`src/rtl/sync_capture_counter.sv`:
```
// -----------------------------------------------------------------------------
// sync_capture_counter
//
// Multi-channel synchronous event counter with snapshot capture. Every channel
// counts its own event pulse (already synchronised to clk) while the common
// count enable is high. A single-cycle capture strobe copies all counters into
// a holding register and restarts the counters in the same cycle, so no event
// is lost between consecutive windows. The snapshot is offered to a consumer
// with a valid/ready handshake; a capture that cannot be delivered because the
// previous snapshot is still pending sets a sticky overrun flag.
//
// Parameters:
//   width     bits per channel counter (>= 2)
//   channels  number of independent counters (>= 1)
//   saturate  0: wrap from 2^width-1 to 0, 1: hold at 2^width-1
//
// Ports:
//   clk       clock; every register updates on its rising edge
//   clr       synchronous, active-high reset; overrides all other inputs
//   clkEn     count enable, common to all channels
//   evIn      per-channel event pulse, one count per high cycle
//   cap       capture strobe, single cycle
//   cntOut    holding register; channel i at bits [i*width +: width]
//   outValid  holding register contains an unconsumed snapshot
//   outReady  consumer accepts the snapshot while outValid is high
//   overrun   sticky; a capture was dropped because the snapshot was pending
//   cntOvf    (only with CNT_OVF_FLAG_EN) per-channel wrap/saturation flag,
//             captured alongside cntOut
//
// Optional feature: define CNT_OVF_FLAG_EN to add the cntOvf output and the
// per-channel overflow flag logic. Without it the port and logic are absent
// and all other behaviour is identical.
//
// All outputs come straight from registers; there is no combinational path
// from any input to any output.
// -----------------------------------------------------------------------------
module sync_capture_counter #(
  parameter int unsigned width    = 16,
  parameter int unsigned channels = 1,
  parameter bit          saturate = 1'b0
) (
  input  logic                      clk,
  input  logic                      clr,
  input  logic                      clkEn,
  input  logic [channels-1:0]       evIn,
  input  logic                      cap,
  output logic [channels*width-1:0] cntOut,
  output logic                      outValid,
  input  logic                      outReady,
  output logic                      overrun
`ifdef CNT_OVF_FLAG_EN
  ,
  output logic [channels-1:0]       cntOvf
`endif
);

  typedef logic [width-1:0] cnt_t;

  localparam cnt_t CNT_MAX = '1;
  localparam cnt_t CNT_ONE = cnt_t'(1);

  // Live counters and their next values.
  cnt_t cnt_q [channels];
  cnt_t cnt_d [channels];

  // Per-channel qualified event and "counter sits at its top value".
  logic [channels-1:0] inc;
  logic [channels-1:0] at_max;

  // Pre-edge counter values packed in the output layout.
  logic [channels*width-1:0] snap;

  // Handshake decode.
  logic load;     // holding register takes a new snapshot this edge
  logic xfer;     // consumer takes the current snapshot this edge
  logic dropped;  // capture arrives while the old snapshot is still pending

`ifdef CNT_OVF_FLAG_EN
  logic [channels-1:0] ovf_q;    // live per-window overflow flags
  logic [channels-1:0] ovf_d;
  logic [channels-1:0] ovf_evt;  // wrap or saturation happening this cycle
`endif

  // ---------------------------------------------------------------------------
  // Counter next-state
  // ---------------------------------------------------------------------------
  always_comb begin
    // NOTE: every signal driven here gets a default first so no path through
    // the block leaves it unassigned, which would otherwise infer a latch.
    inc    = {channels{clkEn}} & evIn;
    at_max = '0;
    snap   = '0;
    for (int i = 0; i < channels; i++) begin
      cnt_d[i]  = cnt_q[i];
      at_max[i] = (cnt_q[i] == CNT_MAX);
      snap[i*width +: width] = cnt_q[i];

      if (cap) begin
        // The capture-cycle event belongs to the new window, so the counter
        // restarts at 1 rather than 0 when an event coincides with capture.
        cnt_d[i] = inc[i] ? CNT_ONE : '0;
      end else if (inc[i]) begin
        if (at_max[i]) begin
          cnt_d[i] = saturate ? CNT_MAX : '0;
        end else begin
          cnt_d[i] = cnt_q[i] + CNT_ONE;
        end
      end
    end
  end

`ifdef CNT_OVF_FLAG_EN
  // ---------------------------------------------------------------------------
  // Overflow flags: a qualifying event while the counter is at its top value is
  // a wrap (saturate=0) or a saturation hit (saturate=1). Capture starts a new
  // window, so the live flag only keeps an event that falls in that very cycle.
  // ---------------------------------------------------------------------------
  always_comb begin
    ovf_evt = inc & at_max;
    ovf_d   = cap ? ovf_evt : (ovf_q | ovf_evt);
  end
`endif

  // ---------------------------------------------------------------------------
  // Handshake decode
  // ---------------------------------------------------------------------------
  always_comb begin
    xfer    = outValid & outReady;
    load    = cap & (~outValid | outReady);
    dropped = cap & outValid & ~outReady;
  end

  // ---------------------------------------------------------------------------
  // State registers
  // ---------------------------------------------------------------------------
  always_ff @(posedge clk) begin
    // NOTE: sequential state uses non-blocking assignments so every register
    // samples the pre-edge values regardless of statement order.
    if (clr) begin
      // NOTE: the holding register is reset too, because cntOut is visible to
      // the consumer and must read 0 after clr, not a stale snapshot.
      for (int i = 0; i < channels; i++) begin
        cnt_q[i] <= '0;
      end
      cntOut   <= '0;
      outValid <= 1'b0;
      overrun  <= 1'b0;
`ifdef CNT_OVF_FLAG_EN
      ovf_q    <= '0;
      cntOvf   <= '0;
`endif
    end else begin
      for (int i = 0; i < channels; i++) begin
        cnt_q[i] <= cnt_d[i];
      end

      // A load wins over a transfer: when both happen the new snapshot
      // replaces the one being consumed and outValid stays high.
      if (load) begin
        cntOut   <= snap;
        outValid <= 1'b1;
      end else if (xfer) begin
        outValid <= 1'b0;
      end

      if (dropped) begin
        overrun <= 1'b1;
      end

`ifdef CNT_OVF_FLAG_EN
      ovf_q <= ovf_d;
      if (load) begin
        cntOvf <= ovf_q;
      end
`endif
    end
  end

endmodule

```
`config.mk`:
```
export PLATFORM = ihp-sg13g2
export DESIGN_NAME = sync_capture_counter
export DESIGN_NICKNAME = d
export VERILOG_FILES = /design/src/rtl/sync_capture_counter.sv
export SDC_FILE = /design/constraint.sdc
export NUM_CORES = 1
export LEC_CHECK = 0
export ABC_AREA = 1
export BUFFER_PORTS_ARGS = -buffer_cell sg13g2_buf_4
export CORE_ASPECT_RATIO = 0.7
export CORE_MARGIN = 22
export CORE_UTILIZATION = 35
export CTS_CLUSTER_SIZE = 6
export DETAILED_ROUTE_END_ITERATION = 8
export GPL_TIMING_DRIVEN = 0
export SLEW_MARGIN = 20
export SYNTH_ARGS = -nofsm -noshare
export SYNTH_HDL_FRONTEND = slang
export SYNTH_SLANG_ARGS = --single-unit
export TNS_END_PERCENT = 30
```
`constraint.sdc`:
```
create_clock -name clk -period 2.1 [get_ports clk]
set_input_delay 0.21 -clock clk [delete_from_list [all_inputs] [get_ports clk]]
set_output_delay 0.21 -clock clk [all_outputs]
set_load 0.01 [all_outputs]
```
# Word-level counts from Yosys, hierarchy flattened
# Memories as Yosys holds them, arrays and structs flattened.
# Cells that the tools add are included.
# W data, S select, Z words.
# totals
ram_bits,16
input_bits,6
out_inout_bits,18
wordCells,27
regBits,18
memories,1
# op_classes
reduce_logical,2
n_bitwise,8
addsub,1
muxes,11
n_eq_ne,1
# mem_list
memory,words,word_bits,read_ports,rd_clocked_by_memory_dff,write_ports,line,source
cnt_q,1,16,1,0,1,63,cnt_t cnt_q [channels];
# ops
operator,count
$mux W16,4
$add A16 B1 Y16 const B,1
$eq A16 B16 Y1 const B,1
$reduce_or A16 Y1,1
$mux W1,7
$and A1 B1 Y1,5
$not A1 Y1,2
$reduce_bool A2 Y1,1
$or A1 B1 Y1,1

# Logic depth before layout (Yosys ltp)
# Gate-level depths: netlist (run 1).
# logic_depth
word_depth,5
depth_mapped,9
ltp_nobuf,9

# Worst setup path after synthesis (run 1)
# Ideal clock, no wire load.
# synth_timing
path_type,flip-flop to flip-flop
from,mem cnt_q[0][0] in the netlist's numbering
to,mem cnt_q[0][15] in the netlist's numbering
t_required_ns,1.981
n_path_buf,0
path_stages_with_launch,10
path_slack_ns,0.820
synth_period_minus_slack_ns,1.280
arrival_time_ns,1.161
setup_time_ns,0.119
path_cell_list,dfrbpq_1 nand2_2 nor3_2 nand4_1 nor3_2 nand3_1 nor3_2 nand3_1 nand2b_2 nor2b_2
# synth_rtl
item,line
from (decl),63

==> results.json, run 1 <==
{
  "area_growth_pct": 28.0,
  "rsz0062_at_grt": "no",
  "powerDensity_nw_per_um2": 369,
  "root_buffer": "buf_4",
  "cts_max_level": 3,
  "fp.dieW_um": 150,
  "dieHeight_um": 118,
  "cts.sinks": 34,
  "gp_congestion": 0.498,
  "avgViaCountPerCell": 4.97,
  "synthCells": 171,
  "synth_warnings": 1,
  "fin_skew_ns": 0.00588,
  "ys_seq_elements": 34,
  "fmaxAchievable_ghz": 0.672,
  "hpwl_um": 3760,
  "hold_path.class": "in2reg",
  "overflow": 0,
  "yosys.area.top_type": "dfrbpq_1",
  "synth_top_area_share": 0.603,
  "drive_above_1_share": 0.162,
  "drc": 0,
  "worst_slew_pin_slew_ns": 0.210,
  "reg2reg_depth": 9,
  "final_net_count": 249,
  "grt_max_degree": 9,
  "totalWireLength_um": 4720,
  "cp_data_required_time_ns": 2.20,
  "numCtsBuffers": 9,
  "maxCapViolations": 0,
  "wl_per_cell_um": 19.1,
  "ys_types": 18,
  "power_leakage_nw": 268,
  "coreArea_um2": 7620,
  "diodes": 0,
  "yosysSeqAreaShare": 0.603,
  "grt.total_usage": 0.0393,
  "worstPathArrival_ns": 1.59,
  "clock_path_buffers": 2,
  "hp-start": "clr",
  "cts_resized": 0,
  "relSlewSlack": 0.916,
  "die_area_um2": 17800,
  "drv_slew": 0,
  "io_buffers": 23,
  "min_to": "overrun",
  "postCtsSetupBuffers": 0,
  "finalHoldViolations": 0,
  "rrSetupSlack_ns": 0.61,
  "clkTransAtPathRegs_ns": 0.04,
  "drt_iter0_markers": 46,
  "path_max_fanout": 4,
  "startpoint_type": "flip-flop",
  "ant_nets": 0,
  "drv_fanout": 0,
  "start_util": 0.363,
  "grt_pass1_wl_um": 7470,
  "whs_path_depth": 2,
  "peakVddDrop_mv": 2.88,
  "cts.hold.buffers_added": 0,
  "fin_crit_sh": 0.709,
  "cts_tree": "done",
  "synth_area_leaders": "dfrbpq_1 60%, inv_1 6.9%, a21oi_1 6.6%",
  "first_pass_iters": 4,
  "status": "completed",
  "syn_area_um2": 2760,
  "antenna_found_initial": 0,
  "use_metal2": 0.0805,
  "synth.avg_cell_area_um2": 16.2,
  "r2r_end": "cnt_q[0][15]",
  "via_count": 1227,
  "use_metal4": 0,
  "grt_pass1_vias": 1283,
  "num_rows": 19,
  "utilization": 0.464,
  "min_period_ns": 1.49,
  "setup_viol": 0,
  "busiest_layer": "Metal2",
  "setup_tns_ns": 0,
  "critPathCaptureType": "flip-flop",
  "clock_latency_ns": 0.22,
  "path_class": "reg2reg",
  "grtUsagemetal3": 0.0765,
  "rr_startpoint": "cnt_q[0][0]",
  "io_pins": 24,
  "nWellTaps": 0
}
[flip-flops by register name, indices dropped and copies added, names as in the netlist]
| register | cells |
|---|---|
| cnt_q | 16 |
| cntOut | 16 |
| outValid | 1 |
| overrun | 1 |
[kinds of logic (layout without fill, tap and decap cells)]
kind of cell / count (synthesis) / in the layout / share of synthesized area
simple gates: 58 / 58 / 0.188
buf+inv: 41 / 84 / 0.0847
compound gates: 37 / 37 / 0.121
flops: 34 / 34 / 0.603
other cells: 1 / 34 / 0.00263
[cells in the mapped netlist, drive strengths merged]
cell type and instances:
dfrbpq 34, a21oi 20, o21ai 17, nand2b 1, buf 5, nor4 1, inv 36, nor2 18
nand3 4, nor3 19, nand2 10, nand4 3, nor2b 2, tiehi 1
[metrics by stage]
step	std cells	total power, mW	setup WS, ns	area (um2)	hold slack (ns)
after floorplan	204	0.951	0.820	3000	0.263
after global placement	227	0.991	0.592	3340	0.281
after detailed placement	232	0.995	0.579	3370	0.284
after CTS	247	1.32	0.620	3540	0.112
after global routing	247	1.36	0.469	3540	0.0994
final	247	1.31	0.612	3540	0.124
[layer usage]
| metal | vias up | routed length (um) |
|---|---|---|
| Metal1 | 691 | - |
| Metal5 | - | 0 |
| Metal3 | 14 | 2490 |
| Metal4 | 0 | 66 |
| Metal2 | 522 | 2170 |
[worst max-delay path by stage]
stage	from	end	cells past startpoint
after global routing	cnt_q[0][0]	cnt_q[0][15]	9
after CTS	cnt_q[0][0]	cnt_q[0][15]	9
after global placement	evIn	cnt_q[0][15]	10
final	cnt_q[0][0]	cnt_q[0][15]	9
after floorplan	cnt_q[0][0]	cnt_q[0][15]	9
after detailed placement	evIn	cnt_q[0][15]	10
[layout by cell type (no fill, tap or decap)]
| cell | n |
|---|---|
| nor3_1 | 16 |
| nand3_1 | 4 |
| inv_1 | 41 |
| buf_4 | 32 |
| nand2_1 | 8 |
| nand4_1 | 3 |
| nor2b_1 | 1 |
| nand2b_2 | 1 |
| buf_1 | 10 |
| nand2_2 | 2 |
| a21oi_1 | 20 |
| nor2_1 | 18 |
| inv_2 | 1 |
| nor3_2 | 3 |
| nor4_1 | 1 |
| o21ai_1 | 17 |
| tiehi | 34 |
| nor2b_2 | 1 |
| dfrbpq_1 | 34 |
[worst max-delay path, stage by stage (launching register included)]
cell	delay [ns]
dfrbpq_1	0.23
nand2_2	0.08
nor3_2	0.11
nand4_1	0.19
nor3_2	0.16
nand3_1	0.18
nor3_2	0.15
nand3_1	0.15
nand2b_2	0.05
nor2b_2	0.09
[power breakdown]
group / internal [mW] / total [mW] / switching (mW)
sequential: 0.899 / 0.906 / 0.00741
combinational: 0.0332 / 0.0776 / 0.0443
clock: 0.165 / 0.322 / 0.156
total: 1.10 / 1.31 / 0.208
[cell type report]
type                    count  area (um2)
flip-flops and latches     34        1670
inverters                  36         198
clock buffers               9         131
multi-input cells          95         856
tie cells                  34         247
plain buffers               5        36.3
fillers                   467        4080
clock inverters             6        32.7
repair buffers             28         370
Note: power is estimated with default switching activity, not from simulation.
==> run 2: changes to the inputs <==
ABC_AREA = 0   (was 1)
clock period = 1.3 ns   (was 2.1 ns; I/O delays follow)
==> run 2 against run 1 <==
Non-clock buffer count increased by 6. Synthesized area increased by 1.9%. Wire length decreased by 5.4%. Utilization increased by 0.46 points. Register-to-register slack got worse by 0.45 ns. Power increased by 54%. Clock power increased by 61%. Critical path depth decreased by 5. Final cell count decreased by 2.4%. Critical endpoint unchanged.
==> results.json, run 2 <==
{
  "wl_per_cell_um": 18.5,
  "die_area_um2": 18000,
  "worst_slew_pin_slew_ns": 0.347,
  "relSlewSlack": 0.862,
  "ys_types": 19,
  "clkTransAtPathRegs_ns": 0.04,
  "whs_ns": 0.102,
  "cts.hold.buffers_added": 0,
  "grt_pass1_wl_um": 7470,
  "dieHeight_um": 119,
  "peakVddDrop_mv": 8.86,
  "min_period_ns": 1.14,
  "io_pins": 24,
  "synth.avg_cell_area_um2": 17.3,
  "synth_warnings": 1,
  "drv_fanout": 0,
  "synthCells": 163,
  "wl_metal3_um": 2030,
  "dp_slack_ns": 0.149,
  "startpoint_type": "flip-flop",
  "register_area_um2": 1670,
  "stdcell_count": 241,
  "gp_congestion": 0.480,
  "fin_skew_ns": 0.00598,
  "wl_metal2_um": 2410,
  "power_leakage_nw": 269,
  "area_growth_pct": 28.0,
  "hp-start": "cap",
  "drc": 0,
  "yosysSeqAreaShare": 0.591,
  "ys_seq_elements": 34,
  "metal4_length_um": 21,
  "critPathCaptureType": "flip-flop",
  "whs_path_depth": 3,
  "start_util": 0.366,
  "crit_chain": "nand4_1, nor4_2, nand2_1, mux2_1",
  "drv_slew": 0,
  "cts_resized": 0,
  "mostFrequentLayoutCells": "39 x nand2_1, 34 x dfrbpq_1, 34 x tiehi",
  "min_to": "overrun",
  "yosys.area.top_type": "dfrbpq_1",
  "powerDensity_nw_per_um2": 557,
  "fin_crit_sh": 0.875,
  "cpPeakStageDelay_ns": 0.33,
  "grt_max_degree": 9,
  "status": "completed",
  "diodes": 0,
  "grt.total_usage": 0.0381,
  "coreArea_um2": 7690,
  "first_pass_iters": 3,
  "fmaxAchievable_ghz": 0.879,
  "setup_tns_ns": 0,
  "final_common_cell": "nand2_1",
  "overflow": 0,
  "drive_above_1_share": 0.137,
  "clock_latency_ns": 0.22,
  "path_class": "reg2reg",
  "final_net_count": 243,
  "syn_area_um2": 2820,
  "rrSetupSlack_ns": 0.16,
  "path_max_fanout": 6,
  "postCtsSetupBuffers": 0,
  "rsz0062_at_grt": "no",
  "rr_startpoint": "cnt_q[0][6]",
  "synth.top_cells.by_count": "39 x nand2_1, 34 x dfrbpq_1, 19 x nor2_1, 18 x a21oi_1, 12 x xnor2_1",
  "totalWireLength_um": 4470,
  "io_buffers": 23,
  "fin_area_um2": 3600,
  "avgViaCountPerCell": 4.63,
  "drt_iter0_markers": 53,
  "top_regs": "cntOut: 16 flops, cnt_q: 16 flops",
  "cts_tree": "done",
  "hold_path.class": "in2reg",
  "crit_slowest_cell": "nand4_1",
  "nWellTaps": 0,
  "cts_max_level": 3,
  "yosysMostFrequentCell": "nand2_1",
  "synth_top_area_share": 0.591,
  "num_rows": 19,
  "fillCellCount": 458,
  "antenna_found_initial": 0,
  "maxCapViolations": 0,
  "synth_area_leaders": "dfrbpq_1 59%, nand2_1 10%, xnor2_1 6.2%",
  "root_buffer": "buf_4",
  "cp_data_required_time_ns": 1.41,
  "multi_input_area_um2": 1050,
  "grt_pass1_vias": 1183,
  "postPlaceCellArea_um2": 3440,
  "fp.dieW_um": 151,
  "via_count": 1117,
  "hpwl_um": 3640,
  "setup_viol": 0,
  "synth_ff_type": "dfrbpq_1",
  "finalHoldViolations": 0,
  "reg2reg_depth": 4,
  "placed_cells": 226,
  "ant_nets": 0,
  "final.setup.worst_slack_ns": 0.162,
  "cts.sinks": 34,
  "numCtsBuffers": 9,
  "worstPathArrival_ns": 1.24,
  "clock_path_buffers": 2,
  "r2r_end": "cnt_q[0][15]"
}
[run 2: layer usage]
layer   part of all wire  track usage  vias up
Metal1                 -            -      683
Metal5                 0            0        -
Metal2              0.54       0.0920      432
Metal4            0.0047            0        0
Metal3              0.45       0.0642        2
[run 2: cells by family after synthesis]
family,after synthesis,synth area share
muxes,1,0.00644
AOI/OAI and AO/OA,18,0.0580
DFF,34,0.591
xor gates and xnor gates,15,0.0773
other,1,0.00258
buffers and inverters,15,0.0348
and+or+nand+nor,79,0.229
[run 2: critical path, delay by kind of cell (launching register included)]
kind | cells | cell delay (ns)
multiplexers | 1 | 0.14
AND/OR/NAND/NOR | 3 | 0.65
flip-flops | 1 | 0.23
[run 2: where the power goes]
group,internal [mW],switching [mW]
clock,0.267,0.250
combinational,0.0220,0.0442
sequential,1.42,0.00285
[run 2: stage by stage]
stage	power, mW	utilization
final	2.01	0.469
after global routing	2.08	0.469
after CTS	2.02	0.469
after detailed placement	1.50	0.447
after global placement	1.50	0.441
after floorplan	1.47	-
[run 2: worst max path at each step]
stage / start / to / slack, ns / depth (start not counted)
4_1_cts: cnt_q[0][1] / cnt_q[0][11] / 0.15 / 6
3_3_place_gp: cnt_q[0][7] / cnt_q[0][15] / 0.20 / 4
3_5_place_dp: outReady / cntOut[4] / 0.15 / 8
6_report: cnt_q[0][6] / cnt_q[0][15] / 0.16 / 4
5_1_grt: cnt_q[0][5] / cnt_q[0][15] / 0.04 / 4
2_1_floorplan: cnt_q[0][7] / cnt_q[0][15] / 0.34 / 4
[run 2: area by class of cell]
class	count	share of cell area
tie cells	34	0.0685
clock inverters	6	0.00906
inverters	6	0.00906
repair buffers	30	0.107
multi-input cells	113	0.290
flip-flops and latches	34	0.462
clock buffers	9	0.0363
plain buffers	9	0.0181
==> run 3: changes to the inputs <==
CORE_MARGIN = unset   (was 22)
==> run 3 against run 2 <==
First-iteration DRC count is 25% lower. Sequential power hardly changed. Non-clock buffer count stayed put. Global-route usage is 0.44 points higher. Highest routed layer unchanged.
==> results.json, run 3 (synthesis results as in run 2) <==
{
  "coreArea_um2": 7650,
  "startpoint_type": "flip-flop",
  "combPwrFrac": 0.033,
  "numCtsBuffers": 9,
  "overflow": 0,
  "drv_fanout": 0,
  "setup_tns_ns": 0,
  "use_metal2": 0.0952,
  "drive_above_1_share": 0.137,
  "antenna_found_initial": 0,
  "gp_congestion": 0.458,
  "setup_viol": 0,
  "cts_resized": 0,
  "busiest_layer": "Metal2",
  "finalHoldViolations": 0,
  "fp.dieW_um": 142,
  "fmaxAchievable_ghz": 0.869,
  "power_mw": 2.00,
  "crit_slowest_cell": "nand4_1",
  "cts.sinks": 34,
  "hold_path.class": "in2reg",
  "status": "completed",
  "rsz0062_at_grt": "no",
  "path_class": "reg2reg",
  "clock_path_buffers": 2,
  "io_buffers": 23,
  "grtUsagemetal3": 0.0766,
  "via_count": 1173,
  "powerDensity_nw_per_um2": 554,
  "power_leakage_nw": 266,
  "placed_cells": 226,
  "final_net_count": 243,
  "p_seq_frac": 0.712,
  "cp_data_required_time_ns": 1.40,
  "stdcell_count": 241,
  "die_area_um2": 15600,
  "grt_pass1_vias": 1260,
  "r2r_end": "cnt_q[0][15]",
  "fin_crit_sh": 0.885,
  "hp-start": "cap",
  "io_pins": 24,
  "p_clk_frac": 0.255,
  "swShare": 0.145,
  "use_metal4": 0,
  "worst_slew_pin_slew_ns": 0.364,
  "drt_iter0_markers": 40,
  "dp_slack_ns": 0.143,
  "rrSetupSlack_ns": 0.15,
  "min_period_ns": 1.15,
  "p_sw_mw": 0.289,
  "totalWireLength_um": 4430,
  "final.setup.worst_slack_ns": 0.150,
  "drc": 0,
  "fin_skew_ns": 0.00402,
  "cts_max_level": 3,
  "grt_max_degree": 9,
  "final_common_cell": "nand2_1",
  "nWellTaps": 0,
  "clock_latency_ns": 0.22,
  "grt_pass1_wl_um": 7400,
  "cell_internal_pwr_mw": 1.71,
  "hpwl_um": 3390,
  "ant_nets": 0,
  "first_pass_iters": 4,
  "cts_tree": "done",
  "path_max_fanout": 6,
  "cpPeakStageDelay_ns": 0.34,
  "fillCellCount": 460,
  "maxCapViolations": 0,
  "relSlewSlack": 0.855,
  "dieHeight_um": 110,
  "cts.hold.buffers_added": 0,
  "diodes": 0,
  "grt.total_usage": 0.0426,
  "num_rows": 19,
  "postCtsSetupBuffers": 0,
  "wl_per_cell_um": 18.4,
  "peakVddDrop_mv": 4.17,
  "drv_slew": 0,
  "root_buffer": "buf_4",
  "crit_chain": "nand4_1, nor4_2, nand2_1, mux2_1",
  "area_growth_pct": 28.0,
  "critPathCaptureType": "flip-flop",
  "avgViaCountPerCell": 4.87,
  "reg2reg_depth": 4,
  "clkTransAtPathRegs_ns": 0.04,
  "start_util": 0.368,
  "worstPathArrival_ns": 1.25,
  "min_to": "overrun",
  "top_regs": "cntOut: 16 flops, cnt_q: 16 flops",
  "mostFrequentLayoutCells": "39 x nand2_1, 34 x dfrbpq_1, 34 x tiehi",
  "rr_startpoint": "cnt_q[0][5]",
  "whs_path_depth": 3
}
-- run 3: layout make-up --
class,count,area [um2],area share
Sequential cell,34,1670,0.462
Multi-Input combinational cell,113,1050,0.290
Timing Repair Buffer,30,385,0.107
Tie cell,34,247,0.0685
Clock buffer,9,131,0.0363
Buffer,9,65.3,0.0181
Clock inverter,6,32.7,0.00906
Inverter,6,32.7,0.00906
-- run 3: stage by stage --
| stage | utilization | area, um2 | hold slack, ns |
|---|---|---|---|
| floorplan | - | 3060 | 0.247 |
| global placement | 0.443 | 3390 | 0.277 |
| detailed placement | 0.450 | 3440 | 0.278 |
| CTS | 0.471 | 3600 | 0.0978 |
| global route | 0.471 | 3600 | 0.0989 |
| finish | 0.471 | 3600 | 0.108 |
-- run 3: critical path, delay by kind of cell (launching register included) --
| kind | cells | cell delay (ns) |
|---|---|---|
| AND/OR/NAND/NOR | 3 | 0.66 |
| multiplexers | 1 | 0.14 |
| flip-flops | 1 | 0.24 |
-- run 3: worst max-delay path by stage --
stage | startpoint | endpoint | slack (ns)
6_report | cnt_q[0][5] | cnt_q[0][15] | 0.15
5_1_grt | cnt_q[0][5] | cnt_q[0][15] | 0.05
4_1_cts | cnt_q[0][5] | cnt_q[0][15] | 0.13
3_5_place_dp | outReady | cntOut[5] | 0.14
3_3_place_gp | cnt_q[0][7] | cnt_q[0][15] | 0.19
2_1_floorplan | cnt_q[0][7] | cnt_q[0][15] | 0.34
-- run 3: metal layers --
metal / vias to the layer above / routed length [um]
Metal5: - / 0
Metal4: 0 / 20
Metal3: 6 / 2120
Metal2: 490 / 2290
Metal1: 677 / -
-- run 3: power groups by stage --
stage	clock network (mW)	registers, mW	logic (mW)
2_1_floorplan	0	1.44	0.0353
3_3_place_gp	0	1.44	0.0606
4_1_cts	0.525	1.42	0.0655
6_report	0.510	1.42	0.0656
5_1_grt	0.569	1.42	0.0754
3_5_place_dp	0	1.44	0.0654
